--- config.mk ---
export PLATFORM = asap7
export DESIGN_NAME = seq_restoring_divider
export DESIGN_NICKNAME = d
export VERILOG_FILES = /design/src/rtl/seq_restoring_divider.sv
export SDC_FILE = /design/constraint.sdc
export NUM_CORES = 1
export LEC_CHECK = 0
export ABC_CLOCK_PERIOD_IN_PS = 230
export BUFFER_PORTS_ARGS = -buffer_cell BUFx2_ASAP7_75t_R
export CORE_UTILIZATION = 53
export CORNER = TC
export CTS_BUF_LIST = BUFx4_ASAP7_75t_R BUFx8_ASAP7_75t_R
export CTS_CLUSTER_DIAMETER = 25
export CTS_CLUSTER_SIZE = 24
export DETAILED_ROUTE_END_ITERATION = 16
export GPL_TIMING_DRIVEN = 0
export PLACE_DENSITY_LB_ADDON = 0.1
export SETUP_SLACK_MARGIN = 2.0
export SYNTH_ARGS = -nofsm -noshare
export SYNTH_HDL_FRONTEND = slang
export SYNTH_SLANG_ARGS = --single-unit
--- constraint.sdc ---
# times in ps, capacitances in fF
create_clock -name clk -period 230 [get_ports clk]
set_input_delay 0 -clock clk [delete_from_list [all_inputs] [get_ports clk]]
set_output_delay 0 -clock clk [all_outputs]
set_load 3 [all_outputs]
--- src/rtl/seq_restoring_divider.sv ---
// Sequential restoring divider: unsigned DW-bit dividend by VW-bit divisor,
// one quotient bit per clock, with a start/busy/done handshake.
module seq_restoring_divider #(
  parameter int DW = 8,
  parameter int VW = 4
) (
  input  logic          clk,
  input  logic          rst,
  input  logic          start,
  input  logic [DW-1:0] dividend,
  input  logic [VW-1:0] divisor,
  output logic          busy,
  output logic          done,
  output logic [DW-1:0] quotient,
  output logic [VW-1:0] remainder,
  output logic          div_by_zero
);

  localparam int CW = (DW > 1) ? $clog2(DW) : 1;

  typedef enum logic [1:0] {IDLE, RUN, DONE} state_t;

  state_t        state_q, state_d;
  logic [DW-1:0] work_q, work_d;
  logic [VW-1:0] dvs_q, dvs_d;
  logic [VW-1:0] part_q, part_d;
  logic [CW-1:0] cnt_q, cnt_d;
  logic [DW-1:0] quot_q, quot_d;
  logic [VW-1:0] rem_q, rem_d;
  logic          dbz_q, dbz_d;

  logic [VW:0]   shifted;
  logic [VW-1:0] diff;
  logic          qbit;
  logic          last_iter;

  // The partial stays below the divisor between iterations, so only the
  // shifted value needs the extra bit; a successful difference fits in VW bits.
  always_comb begin
    shifted   = {part_q, work_q[DW-1]};
    qbit      = (shifted >= {1'b0, dvs_q});
    diff      = shifted[VW-1:0] - dvs_q;
    last_iter = (cnt_q == CW'(DW - 1));
  end

  always_ff @(posedge clk) begin
    if (rst) state_q <= IDLE;
    else     state_q <= state_d;
  end

  always_comb begin
    state_d = state_q;
    case (state_q)
      IDLE:    if (start) state_d = (divisor != '0) ? RUN : DONE;
      RUN:     if (last_iter) state_d = DONE;
      DONE:    state_d = IDLE;
      default: state_d = IDLE;
    endcase
  end

  always_comb begin
    busy = (state_q == RUN);
    done = (state_q == DONE);
  end

  always_comb begin
    work_d = work_q;
    dvs_d  = dvs_q;
    part_d = part_q;
    cnt_d  = cnt_q;
    quot_d = quot_q;
    rem_d  = rem_q;
    dbz_d  = dbz_q;
    case (state_q)
      IDLE: begin
        if (start) begin
          work_d = dividend;
          dvs_d  = divisor;
          part_d = '0;
          cnt_d  = '0;
          if (divisor == '0) begin
            quot_d = '1;
            rem_d  = '0;
            dbz_d  = 1'b1;
          end
        end
      end
      RUN: begin
        part_d = qbit ? diff : shifted[VW-1:0];
        work_d = {work_q[DW-2:0], qbit};
        cnt_d  = cnt_q + CW'(1);
        if (last_iter) begin
          quot_d = {work_q[DW-2:0], qbit};
          rem_d  = qbit ? diff : shifted[VW-1:0];
          dbz_d  = 1'b0;
        end
      end
      default: ;
    endcase
  end

  always_ff @(posedge clk) begin
    if (rst) begin
      work_q <= '0;
      dvs_q  <= '0;
      part_q <= '0;
      cnt_q  <= '0;
      quot_q <= '0;
      rem_q  <= '0;
      dbz_q  <= 1'b0;
    end else begin
      work_q <= work_d;
      dvs_q  <= dvs_d;
      part_q <= part_d;
      cnt_q  <= cnt_d;
      quot_q <= quot_d;
      rem_q  <= rem_d;
      dbz_q  <= dbz_d;
    end
  end

  assign quotient    = quot_q;
  assign remainder   = rem_q;
  assign div_by_zero = dbz_q;

endmodule

==> results of run 1 <==
[what timing repair did]
action / 4_1_cts / 5_1_grt
pin swaps: 22 / 6
setup buffers: 16 / 3
hold buffers: 20 / 0
endpoints found under the hold margin: 15 / 0
endpoints found under the setup margin: 28 / 20
resized for setup: 14 / 4
gates cloned: 2 / 0
[Yosys cell counts, types with 5 or more instances]
library cell,number
DFFHQNx1,34
NAND2x1,18
OA211x2,23
AND2x2,6
AOI211x1,7
AO32x1,7
AO21x1,8
AOI21x1,5
INVx1,35
BUFx2,10
OR3x1,12
[stage by stage]
| step | hold WS [ps] | setup WS (ps) | cell area, sq um |
|---|---|---|---|
| 4_1_cts | 5.40 | -13.0 | 33.3 |
| 3_3_place_gp | 23.1 | -24.8 | 29.1 |
| 2_1_floorplan | 19.4 | -17.3 | 25.6 |
| 6_report | 6.36 | -15.4 | 33.6 |
| 5_1_grt | 6.51 | -18.5 | 33.6 |
| 3_5_place_dp | 23.7 | -29.2 | 29.1 |
[routing by layer]
layer | part of all wire [%] | GRT usage, %
M3 | 48 | 17.4
M6 | 0 | 0
M4 | 8.1 | 2.83
M2 | 41 | 19.8
M5 | 3.1 | 2.97
M7 | 0 | 0
[cell families (layout without fill, tap and decap cells)]
kind of cell	Yosys count	in the layout	share of synthesized area [%]
flip-flops	34	34	38.9
buffers and inverters	49	123	10.6
XOR/XNOR	3	3	1.89
AO/OA/AOI/OAI	60	60	29.0
adder cells (fa/ha/maj)	1	1	0.801
AND/OR/NAND/NOR	53	54	18.8
[cells in the final DEF (no fill, tap or decap), drive strengths merged, types with 3 or more instances in the layout]
| cell | instances |
|---|---|
| AND3 | 3 |
| AOI211 | 7 |
| OA211 | 23 |
| AOI21 | 5 |
| OA21 | 4 |
| NAND2 | 18 |
| AO21 | 8 |
| AO32 | 7 |
| INV | 37 |
| OR4 | 5 |
| OR3 | 12 |
| DFFHQN | 34 |
| OR2 | 3 |
| AND2 | 6 |
| BUF | 86 |
| NOR2 | 4 |
[where the power goes]
part           switching (mW)  total [mW]  internal (mW)
Combinational          0.0684       0.141         0.0724
Sequential             0.0106       0.205          0.195
Clock                  0.0583       0.121         0.0624
Total                   0.137       0.467          0.330
[tightest hold or removal path: cells and delay by family]
kind,cells,cell delay (ps)
and+or+nand+nor,1,10
AOI/OAI and AO/OA,2,33
buffers and inverters,2,32
[registers in the layout (all words and copies together) (netlist names)]
register / flops
div_by_zero: 1
cnt_q: 3
quotient: 8
part_q: 4
dvs_q: 4
remainder: 4
work_q: 8
state_q: 2
[path summary, 6_finish.rpt]
kind                                   to  slack (ps)
worst max-delay path            part_q[2]         -15
worst min-delay path            work_q[3]           6
worst max register to register  part_q[2]         -15
worst min register to register  work_q[5]          62
[cell type report]
cell class | count | share of cell area, %
plain buffers | 11 | 3.08
clock buffers | 7 | 2.34
clock inverters | 1 | 0.174
inverters | 36 | 4.95
multi-input cells | 118 | 39.3
flip-flops and latches | 34 | 29.6
well taps | 50 | 4.34
repair buffers | 68 | 16.3
==> run_results.csv, run 1 <==
group,metric,value,unit
status,run_status,"finished, violations left",
status,violations,"setup timing",
logic_synthesis,async_reset_ff_share,0,%
drt,dr_wl_m4,44,microns
logic_synthesis,syn_inst,200,
drt,wl_m3,260,microns
timing,drv_slew,0,
min_path,hold_start,"dividend[3]",
critical_path,arrival,287,ps
drt,wl_m2,220,microns
timing,hold_violations,0,
cts,cts_tree,"done",
critical_path,required,272,ps
critical_path,reg2reg_from,"dvs_q[1]",
power_and_ir_drop,power.leakage,30.4,nW
layout,layout.nets,290,
layout,fin_util,72.6,%
grt,gr-total-overflow,0,
layout,regArea,9.94,sq um
grt,grt_usage,8.82,%
die,rows,25,
timing,period_minus_slack,245,ps
logic_synthesis,yosysTopAreaCell,"DFFHQNx1",
timing,max_freq,4070,MHz
logic_synthesis,synth_top_area_share,38.9,%
drt,drtIter0Drc,40,
drt,dr.pass1.iters,4,
logic_synthesis,ys_types,29,
grt,grt_max_degree,11,
timing,fin_ws,-15.4,ps
flow_run,cap_violations,0,
die,io_pins,30,
place,place.gp.congestion,0.514,
drt,drt_drc_violations_left,0,
layout,multi_input_area,13.2,sq um
logic_synthesis,ys_ff_latch,34,
timing,fin_crit_sh,107,%
grt,grt_pass1_wl,873,microns
cts,clkTransAtPathRegs,21,ps
critical_path,cpPeakStageDelay,71,ps
drt,ant_nets,0,
critical_path,crit_chain,"BUFx6f > FAx1 > XOR2x2 > AO21x1 > XNOR2x2 > AO32x1",
timing,setup-tns-final,-202,ps
critical_path,worstSetupPathType,"reg2reg",
layout,fin_cells,325,
logic_synthesis,yosysWarningCount,1,
critical_path,cp-end-kind,"flip-flop",
drt,wl_per_cell,1.67,microns
cts,cts_sinks,34,
power_and_ir_drop,vdd_drop_max,3300,uV
critical_path,critPathMaxFanout,3,
logic_synthesis,netlist_top_cells_area,"DFFHQNx1 39%, OA211x2 11%, NAND2x1 6.2%",
timing,slew-limit-headroom,81.7,%
min_path,worstHoldPathType,"in2reg",
critical_path,path_depth,6,
layout,area_delta_synth_final,31.9,%
critical_path,r2r_cells,6,
timing,tightest_slew,58.6,ps
cts,insertion_delay,55,ps
drt,finalWirelength,543,microns
logic_synthesis,syn-cell-area,25.5,sq um
place,place_inst,278,
cts,cts_buffer_depth,2,
layout,drive_above_1_share,50.2,%
logic_synthesis,avgSynthCellArea,0.127,sq um
critical_path,cp-startpoint,"dvs_q[1]",
logic_synthesis,ys_seq_area_share,38.9,%
critical_path,start_kind,"flip-flop",
layout,diodes,0,
timing,fin_skew,3.22,ps
drt,vias,2076,
place,hpwl,369,microns
critical_path,critical_path_buf_inv_count,1,
timing,setup_violations,15,
cts,htreeDepth,2,
die,initial_core_util,55.1,%
grt,grt_pass1_vias,2010,
die,die_w,8.93,microns
die,core-area,46.3,sq um
cts,clockRootBuffer,"BUFx4",
min_path,hold_depth,5,
cts,numCtsBuffers,5,
logic_synthesis,syn-num-nets,216,
power_and_ir_drop,power,0.467,mW
place,port_buffers,28,
die,die_area,79.8,sq um
timing,rsz0062_at_grt,"yes",
die,die_h,8.93,microns
critical_path,slowest_stage,"DFFHQNx2",
critical_path,crit_family,"flip-flops",
drt,viasPerCell,6.39,
layout,nFillCells,235,
logic_synthesis,synth_top_flop_cell,"DFFHQNx1",
power_and_ir_drop,powerDensity,13900,nW/um^2
No activity file was read; power rests on OpenSTA's default activity.
==> run 2, diff against run 1 <==
Settings changed: ABC_CLOCK_PERIOD_IN_PS 230 to 310, CELL_PAD_IN_SITES_DETAIL_PLACEMENT from default to 2, CELL_PAD_IN_SITES_GLOBAL_PLACEMENT from default to 2, CORE_UTILIZATION 53 to 41.
Clock period 230 ps to 310 ps, I/O delays scaled along.
==> run 2 against run 1 <==
Fmax fell by 14%. Largest cell class unchanged. First-iteration DRC count fell by 5.0%. Worst hold slack got worse by 0.89 ps. Via count fell by 5.3%. Die area rose by 22%. Highest routed layer unchanged. Non-clock buffer count fell by 20. The flow now finishes without violations. Combinational power fell by 37%. Critical endpoint is now work_q[7]. Routed wire length rose by 14%.
==> run_results.csv, run 2 (synthesis gave the netlist of run 1 again) <==
group,metric,value,unit
status,run_status,"completed",
drt,wl_m3,311,microns
critical_path,cpMostUsedCell,"BUFx2",
critical_path,critical_path_buf_inv_count,4,
die,initial_core_util,43.1,%
layout,final_common_cell,"BUFx2",
layout,layout.nets,269,
place,port_buffers,28,
critical_path,crit_chain,"INVx2 > NAND2x1 > BUFx2 > BUFx2 > OA211x2 > AOI211x1 > BUFx2",
timing,hold_violations,0,
die,die_h,9.88,microns
critical_path,cp-end-kind,"flip-flop",
critical_path,slowest_stage,"DFFHQNx1",
die,rows,28,
critical_path,worstSetupPathType,"reg2reg",
place,postPlaceCellArea,29.2,sq um
timing,rsz0062_at_grt,"no",
critical_path,cpPeakStageDelay,77,ps
drt,drtIter0Drc,38,
timing,max_freq,3510,MHz
layout,final_cell_area,31.3,sq um
drt,ant_nets,0,
power_and_ir_drop,p_seq_share,46.2,%
die,io_pins,30,
cts,clockRootBuffer,"BUFx4",
timing,tightest_slew,63.5,ps
critical_path,start_kind,"flip-flop",
drt,wl_per_cell,2.00,microns
grt,grt_usage,8.08,%
critical_path,crit_family,"buffers and inverters",
drt,viasPerCell,6.34,
min_path,hold_depth,5,
cts,numCtsBuffers,5,
power_and_ir_drop,vdd_drop_max,2320,uV
cts,cts_setup_buffers,0,
power_and_ir_drop,power.leakage,26.0,nW
power_and_ir_drop,clock_power_share,27.0,%
layout,area_delta_synth_final,22.9,%
critical_path,critPathMaxFanout,10,
place,place_inst,284,
power_and_ir_drop,combPwrFrac,26.8,%
timing,fin_crit_sh,92.0,%
timing,setup_violations,0,
place,place.gp.congestion,0.551,
cts,cts_tree,"done",
timing,drv_slew,0,
cts,insertion_delay,55,ps
die,die_w,9.88,microns
layout,diodes,0,
layout,fin_cells,310,
cts,cts_sinks,34,
grt,gr-total-overflow,0,
drt,finalWirelength,621,microns
layout,layout_common_cells,"56 x BUFx2, 34 x INVx1, 34 x DFFHQNx1",
cts,cts_buffer_depth,2,
layout,drive_above_1_share,43.3,%
flow_run,cap_violations,0,
power_and_ir_drop,switching_power,0.100,mW
critical_path,path_depth,7,
place,hpwl,457,microns
power_and_ir_drop,p_int,0.233,mW
critical_path,r2r_cells,7,
drt,dr_wl_m4,31,microns
timing,setup-tns-final,0,ps
cts,htreeDepth,2,
timing,slew-limit-headroom,80.2,%
drt,dr.pass1.iters,2,
layout,fin_util,52.9,%
grt,grt_pass1_vias,2067,
critical_path,arrival,328,ps
power_and_ir_drop,powerDensity,10600,nW/um^2
critical_path,required,353,ps
timing,period_minus_slack,285,ps
die,core-area,59.2,sq um
layout,nFillCells,435,
drt,vias,1965,
grt,grt_max_degree,11,
drt,drt_drc_violations_left,0,
min_path,worstHoldPathType,"in2reg",
timing,fin_skew,3.27,ps
cts,clkTransAtPathRegs,22,ps
die,die_area,97.7,sq um
grt,grt_pass1_wl,1000,microns
drt,wl_m2,261,microns
power_and_ir_drop,switching_share,30.0,%
[run 2: cell types whose count changed in the layout (fill, tap and decap cells not counted), moves of 2 or more]
cell	before	now
DFFHQNx2	2	0
INVx1	32	34
BUFx2	54	56
INVx3	2	0
BUFx3	18	1
DFFHQNx1	32	34
BUFx6f	6	2
[run 2: worst reg2reg max path: cells and delay by family (launching register included)]
kind                   cells  stage delay, ps
AOI/OAI and AO/OA          2              53
buffers and inverters      4             128
DFF                        1              77
and+or+nand+nor            1              17
[run 2: timing repair]
action,in CTS,in global routing
hold buffers,18,0
gates resized for setup,0,1
endpoints found under the hold margin,15,0
endpoints found under the setup margin,0,1
[run 2: final timing paths]
check,startpoint,end,slack (ps)
max,state_q[0],work_q[7],25
min reg2reg,work_q[5],work_q[5],62
min,dividend[2],work_q[2],5
max reg2reg,state_q[0],work_q[7],25
[run 2: power groups by stage]
| stage | logic, mW | clock network [mW] | registers, mW |
|---|---|---|---|
| after floorplan | 0.0690 | 0 | 0.157 |
| after global placement | 0.0830 | 0 | 0.159 |
| after detailed placement | 0.0849 | 0 | 0.159 |
| after CTS | 0.0895 | 0.0913 | 0.154 |
| after global routing | 0.0939 | 0.0949 | 0.155 |
| final | 0.0895 | 0.0900 | 0.154 |
[run 2: layout make-up]
class | instances | area [sq um] | area share [%]
plain buffers | 13 | 1.11 | 3.54
flip-flops and latches | 34 | 9.91 | 31.6
well taps | 56 | 1.63 | 5.21
inverters | 36 | 1.60 | 5.12
multi-input cells | 117 | 12.9 | 41.1
repair buffers | 46 | 3.35 | 10.7
clock buffers | 7 | 0.787 | 2.51
clock inverters | 1 | 0.0583 | 0.186
[run 2: metrics by stage]
| step | setup slack (ps) | power, mW | hold WS (ps) |
|---|---|---|---|
| final | 24.9 | 0.333 | 5.47 |
| after global routing | 12.6 | 0.343 | 3.87 |
| after global placement | 30.8 | 0.241 | 23.5 |
| after floorplan | 48.9 | 0.226 | 19.4 |
| after CTS | 14.1 | 0.335 | 3.99 |
| after detailed placement | 25.8 | 0.244 | 24.8 |
[run 2: metal layers]
layer	up-vias	part of all wire, %	track usage, %
M7	-	0	0
M6	0	0	0
M5	0	2.9	2.41
M4	20	5.0	2.40
M3	70	50	16.7
M2	1080	42	17.5
M1	795	-	-
==> run 3, diff against run 2 <==
Settings changed: BUFFER_PORTS_ARGS -buffer_cell BUFx2_ASAP7_75t_R to default, CORE_UTILIZATION 41 to 45, DONT_BUFFER_PORTS from default to 1, PLACE_DENSITY from default to 0.95, PLACE_DENSITY_LB_ADDON 0.1 to default.
==> run 3 against run 2 <==
Worst hold slack got worse by 1.0 ps. Sequential cell count did not move. Fmax fell by 1.1%. Via count rose by 3.8%. Power fell by 1.6%. Worst setup slack got worse by 3.2 ps. Core utilization rose by 2.6 points. Routed wire length rose by 9.0%. Global-route usage rose by 1.5 points. Clock skew rose by 0.15 ps. Non-clock buffer count fell by 14. Critical path type unchanged.
==> run_results.csv, run 3 (synthesis gave the netlist of run 1 again) <==
group,metric,value,unit
grt,grt_usage,9.61,%
timing,tightest_slew,64.0,ps
critical_path,cp-end-kind,"flip-flop",
die,initial_core_util,46.9,%
timing,drv_slew,0,
grt,gr-total-overflow,0,
grt,grt_pass1_vias,2135,
critical_path,arrival,334,ps
critical_path,critical_path_buf_inv_count,4,
place,place_inst,254,
power_and_ir_drop,p_seq_share,46.9,%
critical_path,start_kind,"flip-flop",
drt,dr.max_layer_used,"M5",
timing,hold_violations,0,
critical_path,cpMostUsedCell,"BUFx2",
min_path,worstHoldPathType,"in2reg",
layout,layout.nets,255,
power_and_ir_drop,powerDensity,10900,nW/um^2
power_and_ir_drop,switching_share,33.1,%
drt,wl_m2,257,microns
cts,htreeDepth,2,
layout,diodes,0,
drt,viasPerCell,6.94,
timing,max_freq,3470,MHz
layout,fin_cells,294,
timing,setup-tns-final,0,ps
power_and_ir_drop,combPwrFrac,27.3,%
die,core-area,54.3,sq um
critical_path,crit_family,"buffers and inverters",
cts,numCtsBuffers,5,
die,die_h,9.53,microns
drt,drtIter0Drc,43,
critical_path,crit_chain,"INVx2 > NAND2x1 > BUFx2 > BUFx2 > OA211x2 > AOI211x1 > BUFx2",
timing,fin_skew,3.42,ps
cts,cts_tree,"done",
critical_path,cpPeakStageDelay,78,ps
die,io_pins,30,
die,die_area,90.7,sq um
cts,clockRootBuffer,"BUFx4",
critical_path,worstSetupPathType,"reg2reg",
cts,insertion_delay,57,ps
power_and_ir_drop,p_int,0.220,mW
critical_path,required,356,ps
drt,vias,2039,
drt,dr.pass1.iters,4,
flow_run,cap_violations,0,
power_and_ir_drop,switching_power,0.109,mW
drt,finalWirelength,677,microns
place,hpwl,437,microns
timing,fin_crit_sh,93.0,%
timing,fin_ws,21.7,ps
place,pre_cts_slack,24.6,ps
power_and_ir_drop,clock_power_share,25.8,%
timing,period_minus_slack,288,ps
layout,area_delta_synth_final,18.4,%
layout,layout_common_cells,"42 x BUFx2, 34 x INVx1, 34 x DFFHQNx1",
place,place.gp.congestion,0.517,
critical_path,critPathMaxFanout,10,
cts,clkTransAtPathRegs,24,ps
drt,drt_drc_violations_left,0,
drt,dr_wl_m4,53,microns
power_and_ir_drop,power.leakage,24.4,nW
timing,whs,4.43,ps
layout,final_common_cell,"BUFx2",
drt,wl_per_cell,2.30,microns
cts,cts_sinks,34,
grt,grt_max_degree,13,
drt,wl_m3,347,microns
grt,grt_pass1_wl,1070,microns
cts,cts_buffer_depth,2,
drt,ant_nets,0,
cts,cts_setup_buffers,0,
die,die_w,9.53,microns
status,run_status,"completed",
timing,setup_violations,0,
die,rows,27,
power_and_ir_drop,vdd_drop_max,2080,uV
place,port_buffers,0,
timing,slew-limit-headroom,80.0,%
timing,rsz0062_at_grt,"no",
critical_path,slowest_stage,"DFFHQNx1",
layout,drive_above_1_share,40.0,%
==> run 3: changes by cell type in the layout (fill, tap and decap cells not counted) <==
cell | previous run | this run
BUFx2 | 56 | 42
BUFx4 | 6 | 5
BUFx8 | 1 | 0
INVx2 | 3 | 2
INVx3 | 0 | 2
INVx5 | 0 | 1
==> run 3: power groups by stage <==
stage	Clock, mW	Combinational [mW]	Sequential [mW]
after floorplan	0	0.0690	0.157
after global placement	0	0.0751	0.158
after detailed placement	0	0.0776	0.159
after CTS	0.0837	0.0876	0.153
after global routing	0.0883	0.0931	0.155
final	0.0847	0.0895	0.154
==> run 3: stage by stage <==
step,area [sq um],power (mW),utilization (%)
detailed placement,27.1,0.236,49.8
global route,30.2,0.336,55.5
CTS,30.2,0.325,55.5
floorplan,25.5,0.226,-
global placement,27.1,0.233,49.8
finish,30.2,0.328,55.5
==> run 3: area by class of cell <==
| cell class | count | area, sq um |
|---|---|---|
| Fill cell | 407 | 24.2 |
| Multi-Input combinational cell | 117 | 12.9 |
| Sequential cell | 34 | 9.91 |
| Timing Repair Buffer | 32 | 2.33 |
| Inverter | 36 | 1.60 |
| Tap cell | 54 | 1.57 |
| Buffer | 13 | 1.11 |
| Clock buffer | 5 | 0.510 |
| Clock inverter | 3 | 0.248 |
==> run 3: final timing paths <==
path / from / to / slack (ps) / cells past startpoint
setup / recovery: state_q[0] / work_q[7] / 22 / 7
hold / removal: dividend[4] / work_q[4] / 4 / 5
setup reg to reg: state_q[0] / work_q[7] / 22 / 7
hold reg to reg: work_q[6] / work_q[6] / 64 / 1
==> run 3: layer usage <==
layer / global-route usage [%] / vias to the layer above
M7: 0 / -
M1: - / 767
M3: 21.0 / 97
M2: 19.8 / 1153
M6: 0 / 0
M5: 2.35 / 0
M4: 3.08 / 22
==> run 3: worst reg2reg max path, stage by stage, from the launching register on <==
cell and delay, ps:
DFFHQNx1 78, INVx2 29, NAND2x1 18, BUFx2 38, BUFx2 41, OA211x2 38, AOI211x1 15, BUFx2 21
==> run 3: repair_timing <==
action                                 CTS  global route
setup endpoints to repair                0             1
hold buffers                            32             0
gates resized for setup                  0             1
endpoints found under the hold margin   17             0
